<file path="config.mk">
export PLATFORM = ihp-sg13g2
export DESIGN_NAME = regdst_write_arbiter
export DESIGN_NICKNAME = d
export VERILOG_FILES = /design/src/rtl/regdst_write_arbiter.sv
export SDC_FILE = /design/constraint.sdc
export NUM_CORES = 1
export LEC_CHECK = 0
export BUFFER_PORTS_ARGS = -buffer_cell sg13g2_buf_2
export CAP_MARGIN = 20
export CORE_AREA = 25 25 88 91
export DETAILED_ROUTE_END_ITERATION = 8
export DIE_AREA = 0 0 113 116
export MAX_ROUTING_LAYER = Metal4
export PLACE_DENSITY = 0.58
export SLEW_MARGIN = 10
export SYNTH_ARGS = -nofsm -noshare
export SYNTH_HDL_FRONTEND = slang
export SYNTH_SLANG_ARGS = --single-unit
</file>
<file path="constraint.sdc">
create_clock -name clk -period 0.8 [get_ports clk]
set_input_delay 0 -clock clk [delete_from_list [all_inputs] [get_ports clk]]
set_output_delay 0 -clock clk [all_outputs]
set_load 0.1 [all_outputs]
</file>
<file path="src/rtl/regdst_write_arbiter.sv">
// Round-robin arbiter sharing the register-file write-address mux between ALU (A) and load unit (B).
// Grant one cycle after request; the loser waits at most MAX_HOLD cycles; writes to r0 are dropped.
module regdst_write_arbiter #(
  parameter int ADDR_W   = 5,
  parameter int MAX_HOLD = 4,
  parameter int CNT_W    = 4
) (
  input  logic              clk,
  input  logic              rst,
  input  logic              req_a,
  input  logic [ADDR_W-1:0] addr_a,
  input  logic              req_b,
  input  logic [ADDR_W-1:0] addr_b,
  output logic              gnt_a,
  output logic              gnt_b,
  output logic              sel,
  output logic [ADDR_W-1:0] wr_addr,
  output logic              wr_en
);

  typedef enum logic [1:0] {
    IDLE  = 2'd0,
    OWN_A = 2'd1,
    OWN_B = 2'd2
  } state_t;

  localparam logic [CNT_W-1:0] HOLD_LAST = CNT_W'(MAX_HOLD - 1);

  state_t           state;
  state_t           nxt_state;
  logic [CNT_W-1:0] hold_cnt;
  logic [CNT_W-1:0] nxt_cnt;
  logic             last_b;
  logic             nxt_last_b;

  always_comb begin
    nxt_state  = state;
    nxt_cnt    = hold_cnt;
    nxt_last_b = last_b;
    case (state)
      IDLE: begin
        nxt_cnt = '0;
        // On a tie, last_b set means A has not had the most recent turn.
        if (req_a && (!req_b || last_b))
          nxt_state = OWN_A;
        else if (req_b)
          nxt_state = OWN_B;
      end
      OWN_A: begin
        if (!req_a || (req_b && hold_cnt == HOLD_LAST)) begin
          nxt_last_b = 1'b0;
          nxt_cnt    = '0;
          nxt_state  = req_b ? OWN_B : IDLE;
        end else if (hold_cnt != HOLD_LAST) begin
          nxt_cnt = hold_cnt + 1'b1;
        end
      end
      OWN_B: begin
        if (!req_b || (req_a && hold_cnt == HOLD_LAST)) begin
          nxt_last_b = 1'b1;
          nxt_cnt    = '0;
          nxt_state  = req_a ? OWN_A : IDLE;
        end else if (hold_cnt != HOLD_LAST) begin
          nxt_cnt = hold_cnt + 1'b1;
        end
      end
      default: begin
        nxt_state = IDLE;
        nxt_cnt   = '0;
      end
    endcase
  end

  always_ff @(posedge clk) begin
    if (rst) begin
      state    <= IDLE;
      hold_cnt <= '0;
      last_b   <= 1'b1;
      gnt_a    <= 1'b0;
      gnt_b    <= 1'b0;
      sel      <= 1'b0;
    end else begin
      state    <= nxt_state;
      hold_cnt <= nxt_cnt;
      last_b   <= nxt_last_b;
      gnt_a    <= (nxt_state == OWN_A);
      gnt_b    <= (nxt_state == OWN_B);
      // sel keeps its last value while idle so the mux does not toggle needlessly.
      if (nxt_state == OWN_A)
        sel <= 1'b0;
      else if (nxt_state == OWN_B)
        sel <= 1'b1;
    end
  end

  assign wr_addr = sel ? addr_b : addr_a;
  assign wr_en   = ((gnt_a & req_a) | (gnt_b & req_b)) & (wr_addr != '0);

endmodule
</file>
# Word-level counts from Yosys, hierarchy flattened
# Index checks and enable logic that the tools add are counted.
# W data, S select, Z words.
# totals
mem_bits_ro	0
word_cells	47
ff_bits	10
latch_bits	0
ram_bits	0
memories	0
in_bits	14
# op_classes
eq_ne	8
shifts	0
mul	0
div	0
n_bitwise	4
addsub	1
reduce_logical	13
magnitude_cmp	0
mux	15
# ops
operator	n
$mux W4	3
$mux W2	5
$pmux W4 S2	1
$pmux W2 S3	1
$mux W5	1
$reduce_bool A5 Y1	1
$add A4 B1 Y4 const B	1
$eq A2 B1 Y1 const B	2
$eq A2 B2 Y1 const B	2
$eq A4 B2 Y1 const B	1
$ne A2 B2 Y1 const B	2
$ne A4 B2 Y1 const B	1
$and A1 B1 Y1	3
$logic_and A1 B1 Y1	3
$logic_or A1 B1 Y1	3
$mux W1	3
$reduce_and A3 Y1	1
$logic_not A1 Y1	2
$logic_not A2 Y1	1
$pmux W1 S2	1
$reduce_bool A2 Y1	1
$reduce_or A2 Y1	1
$or A1 B1 Y1	1

# Logic depth before layout (Yosys ltp)
# Gate-level depths: netlist of run 1.
# depth
ltp_word	7
ltp_mapped	4
mapped_depth_nobuf	4

# Least setup slack after synthesis of run 1
# OpenSTA, ideal clock, no wires.
# synth_timing
path_type	register to output
from	register sel
to	output wr_en
required_time_ns	0.800
arrival_ns	1.794
path_slack_ns	-0.994
path_buffers	0
stages_incl_launch_ff	4
path_cell_list	dfrbpq_1 -> mux2_1 -> nor3_1 -> a22oi_1
# synth_via
elab_chain_len	3
# synth_rtl
item	line	rtl
start: declaration	16	output logic sel,
start signal: assignment	81	sel <= 1'b0;
start signal: assignment	90	sel <= 1'b0;
start signal: assignment	92	sel <= 1'b1;
$mux W5	96	assign wr_addr = sel ? addr_b : addr_a;
named net wr_addr[2]	17	output logic [ADDR_W-1:0] wr_addr,
$reduce_bool A5 Y1	97	assign wr_en = ((gnt_a & req_a) | (gnt_b & req_b)) & (wr_addr != '0);
$and A1 B1 Y1	97	
end: declaration	18	output logic wr_en
# The timed path passes the listed nets, and every way through them passes these cells.

# Worst setup path in the final report of run 1
# layout_timing
from	register sel
to	output wr_en
# layout_via
elab_chain_len	3
# layout_rtl
item	line
$mux W5	96
$reduce_bool A5 Y1	97
$and A1 B1 Y1	97
# Every way passes these cells.

==> impl_results.md, run 1 <==
* Result of the run: complete, but fails checks
* Failing checks: negative setup slack
* Global-route usage over all layers at ~3.7%
* Cells after Synth at 64
* Final antenna-violating net count at 0
* Metal3 routed WL at 1279 um
* Placement-stage cell area at 1430 um2
* Total number of yosys warnings at 1
* Pre-antenna DRT Iters at 4
* Number of sinks handled by clock tree synthesis at 8
* Flop and latch count out of synthesis at 8
* Clock tree buffer depth at 2
* Skew final at 0.007022 ns
* Root buffer cell: buf_2
* Post-synthesis cell area at 963.4 um2
* Final Max Slew Viols at 0
* Final setup margin at -0.2050 ns
* Average routed wire per standard cell at 21.20 um
* Worst Setup Start Kind: register
* Final layout net count at 138
* Total CTS buffers at 3
* Summed area of non-filler cells in the final layout at 1622 um2
* Portion of total power attributed to combinational logic at 29.6%
* Max-fanout violation count at 0
* First-pass GRT wire length at slightly below 4000 um
* Pwr Total at 0.001049 W
* Startpoint-to-endpoint class of the critical path: reg2out
* Number of I/O port buffers at 22
* Placed cell count at 113
* Power share of the clock group at about 17%
* Power density over the cells at 647.0 nW/um2
* Arrival time of data at the critical path endpoint at 1.01 ns
* Number of tap cells added at floorplan at 0
* Pint at 0.0007629 W
* NetSw at 0.0002864 W
* CTS H-tree lvls at 1
* Routed wire length on Metal4 at 24 um
* Depth of the most critical reg-to-reg path at 4
* Tightest slew margin relative to the limit at about 90%
* Peak supply drop at 4.223 mV
* Static Leak at about 150 nW
* Count of endpoints failing hold in the final timing report at 0
* Final critical path time including I/O delays and setup at 1.005 ns
* Required time of the worst setup path at roughly 0.80 ns
* Type of destination of the critical path: output pin
* Aggregate global routing overflow at 0
* Final setup vio count at 10
* Area delta synth->final at 68.36%
* Maximum number of pins on one net before global-route repair at 9
* Sum of routed wire segments on Metal2 at between 1000 and 1500 um
* RSZ-0062 raised after global routing: yes
* Number of vias per cell at 4.854
* Average size of a mapped cell at 15.05 um2
* Latest clock arrival within the worst-skew pair at 0.16 ns
* Vias in the first global route at 641
* Maximum fanout along the worst path at 7
* Hold Crit Class: in2reg
* Switching fraction of total power at a little over a quarter
* Yosys cell types at 23
* Placement Rows at 17
* Remaining DRCs at 0
* Post-DP HPWL at between 2000 and 2500 um
* Number of buffers added to fix hold violations after cts at 0
* Die Y at 116 um
* Fraction of layout instances using a drive strength above 1 at 41.46%
* Final cell count without fillers at 123
* Max Cap Viol at 0
* Core area at between 4000 and 5000 um2
* Fmax at 995.0 MHz
* Cell depth of the worst min-delay path at 2
* Final wirelength at 2608 um
* Least-Margin Pin Slew at about 0.22 ns
* Share of power burned in registers at between 50% and 60%
* Register area share after synthesis at 40.68%
* Number of antenna violations at the first check in global routing at 0
* Ant diodes at 0
* Overall via count from detail_route at 597
* TritonCTS clock tree: built
* Register clock-pin slew on the reported worst setup and hold paths at 0.05 ns
* Final critical-path share of the clock period at 125.6%
* Initial standard-cell utilization of the core at 24.03%
* Top-level port count at 23
* First-iteration detailed-routing DRC count at 44
* Area enclosed by the die boundary at 13110 um2
* Die W at 113 um
* Hold slack final at 0.04835 ns
* RD Place Congestion at 0.7350
## worst max-delay path: stages, from the launching register on
cell and delay (ns):
dfrbpq_2 0.24, mux2_2 0.21, nor3_2 0.12, a22oi_1 0.16, buf_16 0.13
## layer usage
layer   global-route usage (%)  share of wire, %  vias up
Metal2                   5.942                50      248
Metal3                   4.955                49        6
Metal1                       -                 -      343
Metal4                       0              0.92        0
Metal5                       -                 0        -
## stage by stage
step,util (%),setup slack [ns],TNS [ns]
after floorplan,-,-0.6164,-1.415
after global routing,40.45,-0.2871,-1.212
after global placement,35.66,-0.04512,-0.1368
after CTS,39.59,-0.1942,-0.3416
after detailed placement,35.66,-0.06010,-0.3208
final,40.45,-0.2050,-0.4328
## synthesized netlist by cell type (all sizes together)
cell	count	area, um2
dfrbpq	8	391.9
nor3	5	45.36
nand2	7	50.80
o21ai	1	9.072
nor2	8	61.69
inv	5	27.22
nand2b	1	9.072
a221oi	2	29.03
nand3	3	27.22
tiehi	1	7.258
and3	1	12.70
a22oi	3	32.55
a21oi	2	18.14
a21o	1	12.70
nor4	1	21.77
nor2b	2	21.77
xnor2	1	14.52
nand4	2	21.77
mux2	6	108.9
and2	4	39.92
## state kept, by name, indices dropped and copies added, names as in the netlist
| signal | cells |
|---|---|
| last_b | 1 |
| hold_cnt | 4 |
| gnt_b | 1 |
| state | 1 |
| sel | 1 |
## cell type report
| class | count | area, um2 |
|---|---|---|
| inverters | 5 | 27.22 |
| flip-flops and latches | 8 | 397.4 |
| multi-input cells | 50 | 593.3 |
| clock buffers | 4 | 34.47 |
| fillers | 281 | 2388 |
| tie cells | 8 | 58.06 |
| repair buffers | 48 | 511.7 |
## cell usage in the layout (no fill, tap or decap), types with 4 or more instances in the layout
cell type	count
nor2_1	5
dfrbpq_1	5
buf_8	4
tiehi	8
buf_4	4
mux2_2	5
nand2_1	4
inv_1	5
nor3_2	4
buf_2	20
buf_1	23
## power groups by stage
stage,logic [W],clock network [W],registers [W]
after detailed placement,0.000272,0,0.000572
after floorplan,0.000145,0,0.000603
final,0.000311,0.000175,0.000564
after global routing,0.000331,0.000209,0.000564
after global placement,0.000270,0,0.000571
after CTS,0.000304,0.000185,0.000564
## worst paths after layout
check,endpoint,from,slack (ns)
hold reg to reg,last_b,last_b,0.40
setup reg to reg,sel,hold_cnt[1],-0.09
hold / removal,gnt_b,rst,0.05
setup / recovery,wr_en,sel,-0.21
## logic make-up (layout without fill, tap and decap cells)
group	count (synthesis)	count (layout)	synth area share, %
buffers and inverters	5	57	2.825
xor gates and xnor gates	1	1	1.507
muxes	6	6	11.30
other	1	8	0.7534
and+or+nand+nor	34	34	32.40
AOI/OAI and AO/OA	9	9	10.54
DFF	8	8	40.68
## timing repair
| action | in CTS | in global routing |
|---|---|---|
| setup endpoints to repair | 14 | 13 |
| gates resized for setup | 13 | 4 |
| pin swaps | 13 | 7 |
| setup buffers | 6 | 2 |
Power figures use the tool's default switching activity.
==> run 2, diff against run 1 <==
- PLACE_DENSITY: 0.58 -> not set
- clock period: 0.8 -> 1.1 ns (I/O delays scaled with it)
==> run 2 against run 1 <==
  * The flow now finishes without violations
  * Clock-buffer cell count unchanged
  * Combinational power decreased by 44%
  * First-iteration DRC count decreased by 6.8%
  * Sequential share of layout area increased by 6.8 points
  * Setup slack improved by 0.32 ns
  * Total power decreased by 32%
  * Via count decreased by 6.5%
==> impl_results.md, run 2 (synthesis gave the netlist of run 1 again) <==
* Tightest slew margin relative to the limit at 91.00% (was 91.23%)
* Final antenna-violating net count at 0 (unchanged)
* Number of I/O port buffers at 22 (unchanged)
* Final critical-path share of the clock period at 89.95%
* Die Y at 116 um (unchanged)
* Metal3 routed WL at 1342 um (was 1279 um)
* TritonCTS clock tree: built (unchanged)
* Skew final at 0.001043 ns (was 0.007022 ns)
* Number of buffers inserted to repair setup after CTS at 0 (was 6)
* Maximum number of pins on one net before global-route repair at 9 (unchanged)
* Number of instances resized during post-cts repair at 0 (was 13)
* First-iteration detailed-routing DRC count at 41 (was 44)
* Core area at 4010 um2 (unchanged)
* Sum of routed wire segments on Metal2 at 982 um (was 1304 um)
* Sequence of cells on the critical path: mux2_2, nor3_2, a22oi_1, buf_2 (was mux2_2, nor3_2, a22oi_1, buf_16)
* Number of sinks handled by clock tree synthesis at 8 (unchanged)
* Arrival time of data at the critical path endpoint at 0.99 ns (was 1.01 ns)
* Top-level port count at 23 (unchanged)
* Startpoint-to-endpoint class of the critical path: reg2out (unchanged)
* Type of destination of the critical path: output pin (unchanged)
* Number of antenna violations at the first check in global routing at 0 (unchanged)
* Root buffer cell: buf_2 (unchanged)
* Most frequent standard cell in the layout excluding fill and tap cells: buf_2 (was buf_1)
* Hold Crit Class: in2reg (unchanged)
* Area delta synth->final at 31.83% (was 68.36%)
* Pre-antenna DRT Iters at 4 (unchanged)
* Number of vias per cell at 5.753 (was 4.854)
* Power share of the clock group at 18.2% (was 16.6%)
* Final Max Slew Viols at 0 (unchanged)
* Final layout net count at 112 (was 138)
* Max-fanout violation count at 0 (unchanged)
* Overall via count from detail_route at 558 (was 597)
* Portion of total power attributed to combinational logic at 24.4% (was 29.6%)
* Least-Margin Pin Slew at 0.2257 ns (was 0.2200 ns)
* Number of buffers added to fix hold violations after cts at 0 (unchanged)
* First-pass GRT wire length at 3636 um (was 3909 um)
* Latest clock arrival within the worst-skew pair at 0.15 ns (was 0.16 ns)
* Area enclosed by the die boundary at 13110 um2 (unchanged)
* Final critical path time including I/O delays and setup at approximately 1 ns
* Result of the run: completed (was complete, but fails checks)
* Fmax at a little over 1000 MHz
* Number of tap cells added at floorplan at 0 (unchanged)
* Switching fraction of total power at 27.87% (was 27.29%)
* Ant diodes at 0 (unchanged)
* Final wirelength at 2385 um (was 2608 um)
* Share of power burned in registers at 57.5% (was 53.7%)
* Final cell count without fillers at 97 (was 123)
* Register name with the most flops: hold_cnt (unchanged)
* Die W at 113 um (unchanged)
* Aggregate global routing overflow at 0 (unchanged)
* Average routed wire per standard cell at 24.59 um (was 21.20 um)
* NetSw at 0.0001996 W (was 0.0002864 W)
* RSZ-0062 raised after global routing: no (was yes)
* Post-DP HPWL at 2047 um (was 2101 um)
* Commonest cells after routing, fill and taps aside: buf_2, tiehi, nor2_1, nand2_1 (was buf_1, buf_2, tiehi)
* Clock tree buffer depth at 2 (unchanged)
* Remaining DRCs at 0 (unchanged)
* Peak supply drop at 3.496 mV (was 4.223 mV)
* Required time of the worst setup path at 1.10 ns (was 0.80 ns)
* Pint at 0.0005163 W (was 0.0007629 W)
* CTS H-tree lvls at 1 (unchanged)
* Count of endpoints failing hold in the final timing report at 0 (unchanged)
* Delay-heaviest family, CP: flip-flops (unchanged)
* Initial standard-cell utilization of the core at 24.03% (unchanged)
* Vias in the first global route at 573 (was 641)
* Register clock-pin slew on the reported worst setup and hold paths at 0.05 ns (about the same)
* Max Cap Viol at 0 (unchanged)
* Worst Setup Start Kind: register (unchanged)
* Maximum fanout along the worst path at 7 (unchanged)
* Routed wire length on Metal4 at 60 um (was 24 um)
* Highest cell delay on the worst timing path at 0.24 ns (about the same)
* RD Place Congestion at 0.7671 (was 0.7350)
* Buffers & Inverters on Critical Path at 1 (unchanged)
* Global-route usage over all layers at 3.553% (was 3.737%)
* Final setup vio count at 0 (was 10)
* Total CTS buffers at 3 (unchanged)
* Count of filler cells inserted in the layout at 274 (was 281)
* Static Leak at 175.8 nW (was 154.5 nW)
* Flip-flop count of the largest register after layout at 4 (unchanged)
* Slowest-stage cell, CP: dfrbpq_2 (unchanged)
* Placed cell count at 93 (was 113)
* Power density over the cells at 563.8 nW/um2 (was 647.0 nW/um2)
* Pwr Total at 0.0007161 W (was 0.001049 W)
* Fraction of layout instances using a drive strength above 1 at 40.21% (was 41.46%)
* Placement Rows at 17 (unchanged)
run 2: changes by cell type in the layout (fill, tap and decap cells not counted), moves of 3 or more:
cell / delta
buf_4: -4
nand2_2: -3
nand2_1: +3
buf_8: -4
buf_2: +5
nor3_2: -3
buf_1: -22
nor3_1: +3
run 2: path summary, 6_finish.rpt:
| kind | startpoint | end | slack, ns | cells past startpoint |
|---|---|---|---|---|
| min | rst | gnt_b | 0.04 | 2 |
| max reg2reg | hold_cnt[2] | sel | 0.15 | 4 |
| max | sel | wr_en | 0.11 | 4 |
| min reg2reg | hold_cnt[0] | hold_cnt[1] | 0.35 | 2 |
run 2: area by class of cell:
| class | count | area (um2) | area share, % |
|---|---|---|---|
| tie | 8 | 58.06 | 4.571 |
| multi-input combinational | 50 | 553.4 | 43.57 |
| inverter | 5 | 27.22 | 2.143 |
| timing repair buffer | 22 | 199.6 | 15.71 |
| sequential | 8 | 397.4 | 31.29 |
| clock buffer | 4 | 34.47 | 2.714 |
run 2: worst reg2reg max path, stage by stage (launching register included):
cell and delay, ns:
dfrbpq_1 0.22, nor2_2 0.13, and2_2 0.16, mux2_1 0.17, a221oi_1 0.14
run 2: power by group through the flow:
| stage | sequential (W) | combinational, W | clock [W] |
|---|---|---|---|
| after floorplan | 0.000438 | 0.000105 | 0 |
| after global placement | 0.000416 | 0.000172 | 0 |
| after detailed placement | 0.000417 | 0.000174 | 0 |
| after CTS | 0.000411 | 0.000174 | 0.000137 |
| after global routing | 0.000412 | 0.000184 | 0.000154 |
| final | 0.000411 | 0.000174 | 0.000130 |
run 2: stage by stage:
step / hold WS, ns / utilization [%] / instance area [um2] / setup slack (ns) / setup TNS (ns)
detailed placement: 0.2022 / 30.81 / 1236 / 0.1623 / 0
global route: 0.02266 / 31.67 / 1270 / 0.01911 / 0
finish: 0.03570 / 31.67 / 1270 / 0.1106 / 0
global placement: 0.1926 / 30.81 / 1236 / 0.1869 / 0
floorplan: 0.05573 / - / 1036 / -0.3164 / -0.3164
CTS: 0.02837 / 31.67 / 1270 / 0.09962 / 0
run 2: layer usage:
layer	part of all wire [%]	up-vias	GRT usage, %
Metal3	56	13	4.983
Metal1	-	290	-
Metal4	2.5	0	0
Metal5	0	-	-
Metal2	41	255	5.309
==> run 3, diff against run 2 <==
==> constraint.sdc (replaced) <==
create_clock -name clk -period 1.1 [get_ports clk]
set_input_delay 0.165 -clock clk [delete_from_list [all_inputs] [get_ports clk]]
set_output_delay 0.165 -clock clk [all_outputs]
set_load 0.1 [all_outputs]
==> run 3 against run 2 <==
  * Utilization increased by 0.91 points
  * First-iteration DRC count shrank 22%
  * Sequential power about the same
  * Critical endpoint unchanged
  * Fmax decreased by 8.6%
  * Combinational power rose by 4%
  * Total power is 0.32% higher
  * Design area rose by 2.9%
==> impl_results.md, run 3 (synthesis gave the netlist of run 1 again) <==
* Result of the run: completed (unchanged)
* Required time of the worst setup path at 0.94 ns (was 1.10 ns)
* Commonest cells after routing, fill and taps aside: buf_2, tiehi, nor2_1, nand2_1 (unchanged)
* Static Leak at 173.1 nW (was 175.8 nW)
* Total CTS buffers at 3 (unchanged)
* Placement Rows at 17 (unchanged)
* Critical R2R Launch: hold_cnt[2] (unchanged)
* Arrival time of data at the critical path endpoint at 0.92 ns (was 0.99 ns)
* Number of sinks handled by clock tree synthesis at 8 (unchanged)
* Final critical-path share of the clock period at 98.41% (was 89.95%)
* Least-Margin Pin Slew at 0.2216 ns (was 0.2257 ns)
* Top-level port count at 23 (unchanged)
* Tightest slew margin relative to the limit at 91.16% (was 91.00%)
* Flip-flop count of the largest register after layout at 4 (unchanged)
* Hold endpoint: hold_cnt[3] (was gnt_b)
* RD Place Congestion at 0.7657 (was 0.7671)
* Worst Setup Start Kind: register (unchanged)
* Max-fanout violation count at 0 (unchanged)
* Aggregate global routing overflow at 0 (unchanged)
* Root buffer cell: buf_2 (unchanged)
* Average routed wire per standard cell at 23.38 um (was 24.59 um)
* Cell depth of the worst min-delay path at 2 (unchanged)
* FF-to-FF End: sel (unchanged)
* Startpoint-to-endpoint class of the critical path: reg2out (unchanged)
* Most frequent standard cell in the layout excluding fill and tap cells: buf_2 (unchanged)
* Final layout net count at 115 (was 112)
* Origin of the worst min-delay path: rst (unchanged)
* Global-route usage over all layers at 3.369% (was 3.553%)
* Final setup vio count at 0 (unchanged)
* Final antenna-violating net count at 0 (unchanged)
* Hold Crit Class: in2reg (unchanged)
* Power density over the cells at 549.9 nW/um2 (was 563.8 nW/um2)
* Ant diodes at 0 (unchanged)
* Type of destination of the critical path: output pin (unchanged)
* Area enclosed by the die boundary at 13110 um2 (unchanged)
* Count of endpoints failing hold in the final timing report at 0 (unchanged)
* Final critical path time including I/O delays and setup at 1.083 ns (was 0.9894 ns)
* Register name with the most flops: hold_cnt (unchanged)
* Number of vias per cell at 5.340 (was 5.753)
* RSZ-0062 raised after global routing: yes (was no)
* Latest clock arrival within the worst-skew pair at 0.15 ns (about the same)
* Placement-stage cell area at 1236 um2 (unchanged)
* Number of antenna violations at the first check in global routing at 0 (unchanged)
* Final Max Slew Viols at 0 (unchanged)
* Final setup margin at 0.01747 ns (was 0.1106 ns)
* Peak supply drop at 3.871 mV (was 3.496 mV)
* Setup total negative slack at 0 ns (unchanged)
* Die Y at 116 um (unchanged)
* Clock tree buffer depth at 2 (unchanged)
* Depth of the most critical reg-to-reg path at 4 (unchanged)
* Remaining DRCs at 0 (unchanged)
* Placed cell count at 93 (unchanged)
* Maximum fanout along the worst path at 7 (unchanged)
* Core area at 4010 um2 (unchanged)
* Fmax at 923.8 MHz (was 1011 MHz)
* Fraction of layout instances using a drive strength above 1 at 39.00% (was 40.21%)
* Register clock-pin slew on the reported worst setup and hold paths at 0.05 ns (about the same)
* Final cell count without fillers at 100 (was 97)
* Number of tap cells added at floorplan at 0 (unchanged)
* Reg-to-reg slack, setup at 0.16 ns (was 0.15 ns)
* Initial standard-cell utilization of the core at 24.03% (unchanged)
* First-pass GRT wire length at 3463 um (was 3636 um)
* Number of I/O port buffers at 22 (unchanged)
* Setup slack after placement at 0.1195 ns (was 0.1623 ns)
* Pre-antenna DRT Iters at 2 (was 4)
* Overall via count from detail_route at 534 (was 558)
* Maximum number of pins on one net before global-route repair at 9 (unchanged)
* Post-DP HPWL at 2013 um (was 2047 um)
* CTS H-tree lvls at 1 (unchanged)
* Number of buffers added to fix hold violations after cts at 0 (unchanged)
* Skew final at 0.005457 ns (was 0.001043 ns)
* First-iteration detailed-routing DRC count at 32 (was 41)
* Die W at 113 um (unchanged)
* Area delta synth->final at 35.59% (was 31.83%)
* Fraction of the core area covered by cells at the end of the flow at 32.58% (was 31.67%)
* TritonCTS clock tree: built (unchanged)
* Final wirelength at 2338 um (was 2385 um)
* Summed area of non-filler cells in the final layout at 1306 um2 (was 1270 um2)
* Vias in the first global route at 563 (was 573)
* Max Cap Viol at 0 (unchanged)
-- run 3: worst max path at each step --
stage,endpoint,startpoint,slack [ns]
global route,wr_en,sel,-0.04
global placement,wr_en,sel,0.15
floorplan,wr_en,sel,-0.48
CTS,wr_en,sel,0.0006
detailed placement,wr_en,sel,0.12
finish,wr_en,sel,0.02
-- run 3: timing repair --
item	in CTS	in global routing
endpoints found under the setup margin	1	1
pin swaps	1	1
endpoints found under the hold margin	0	0
resized for setup	2	0
setup buffers	1	2
-- run 3: cell type report --
cell class              instances  area (um2)
repair buffers                 25       235.9
flip-flops and latches          8       397.4
multi-input cells              50       553.4
clock buffers                   4       34.47
fillers                       278        2703
tie cells                       8       58.06
inverters                       5       27.22
-- run 3: critical path, cell delays in order (launching register included) --
cell and delay [ns]:
dfrbpq_2 0.24, mux2_2 0.20, nor3_2 0.10, a22oi_1 0.10, buf_8 0.13
-- run 3: per-stage QoR --
| stage | total power, W | hold WS (ns) |
|---|---|---|
| after floorplan | 0.0005420 | 0.2207 |
| after global placement | 0.0005886 | 0.3270 |
| after detailed placement | 0.0005917 | 0.3344 |
| after CTS | 0.0007224 | 0.2061 |
| after global routing | 0.0007526 | 0.2001 |
| final | 0.0007184 | 0.2060 |
-- run 3: report_power, final --
part | internal [W] | switching, W
registers | 0.000401 | 0.0000101
logic | 0.0000569 | 0.000125
clock network | 0.0000640 | 0.0000612
-- run 3: routing by layer --
metal	vias to the layer above	wire length (um)	global-route usage, %
Metal4	0	21	0
Metal5	-	0	-
Metal3	6	1314	5.067
Metal1	297	-	-
Metal2	231	1002	4.606
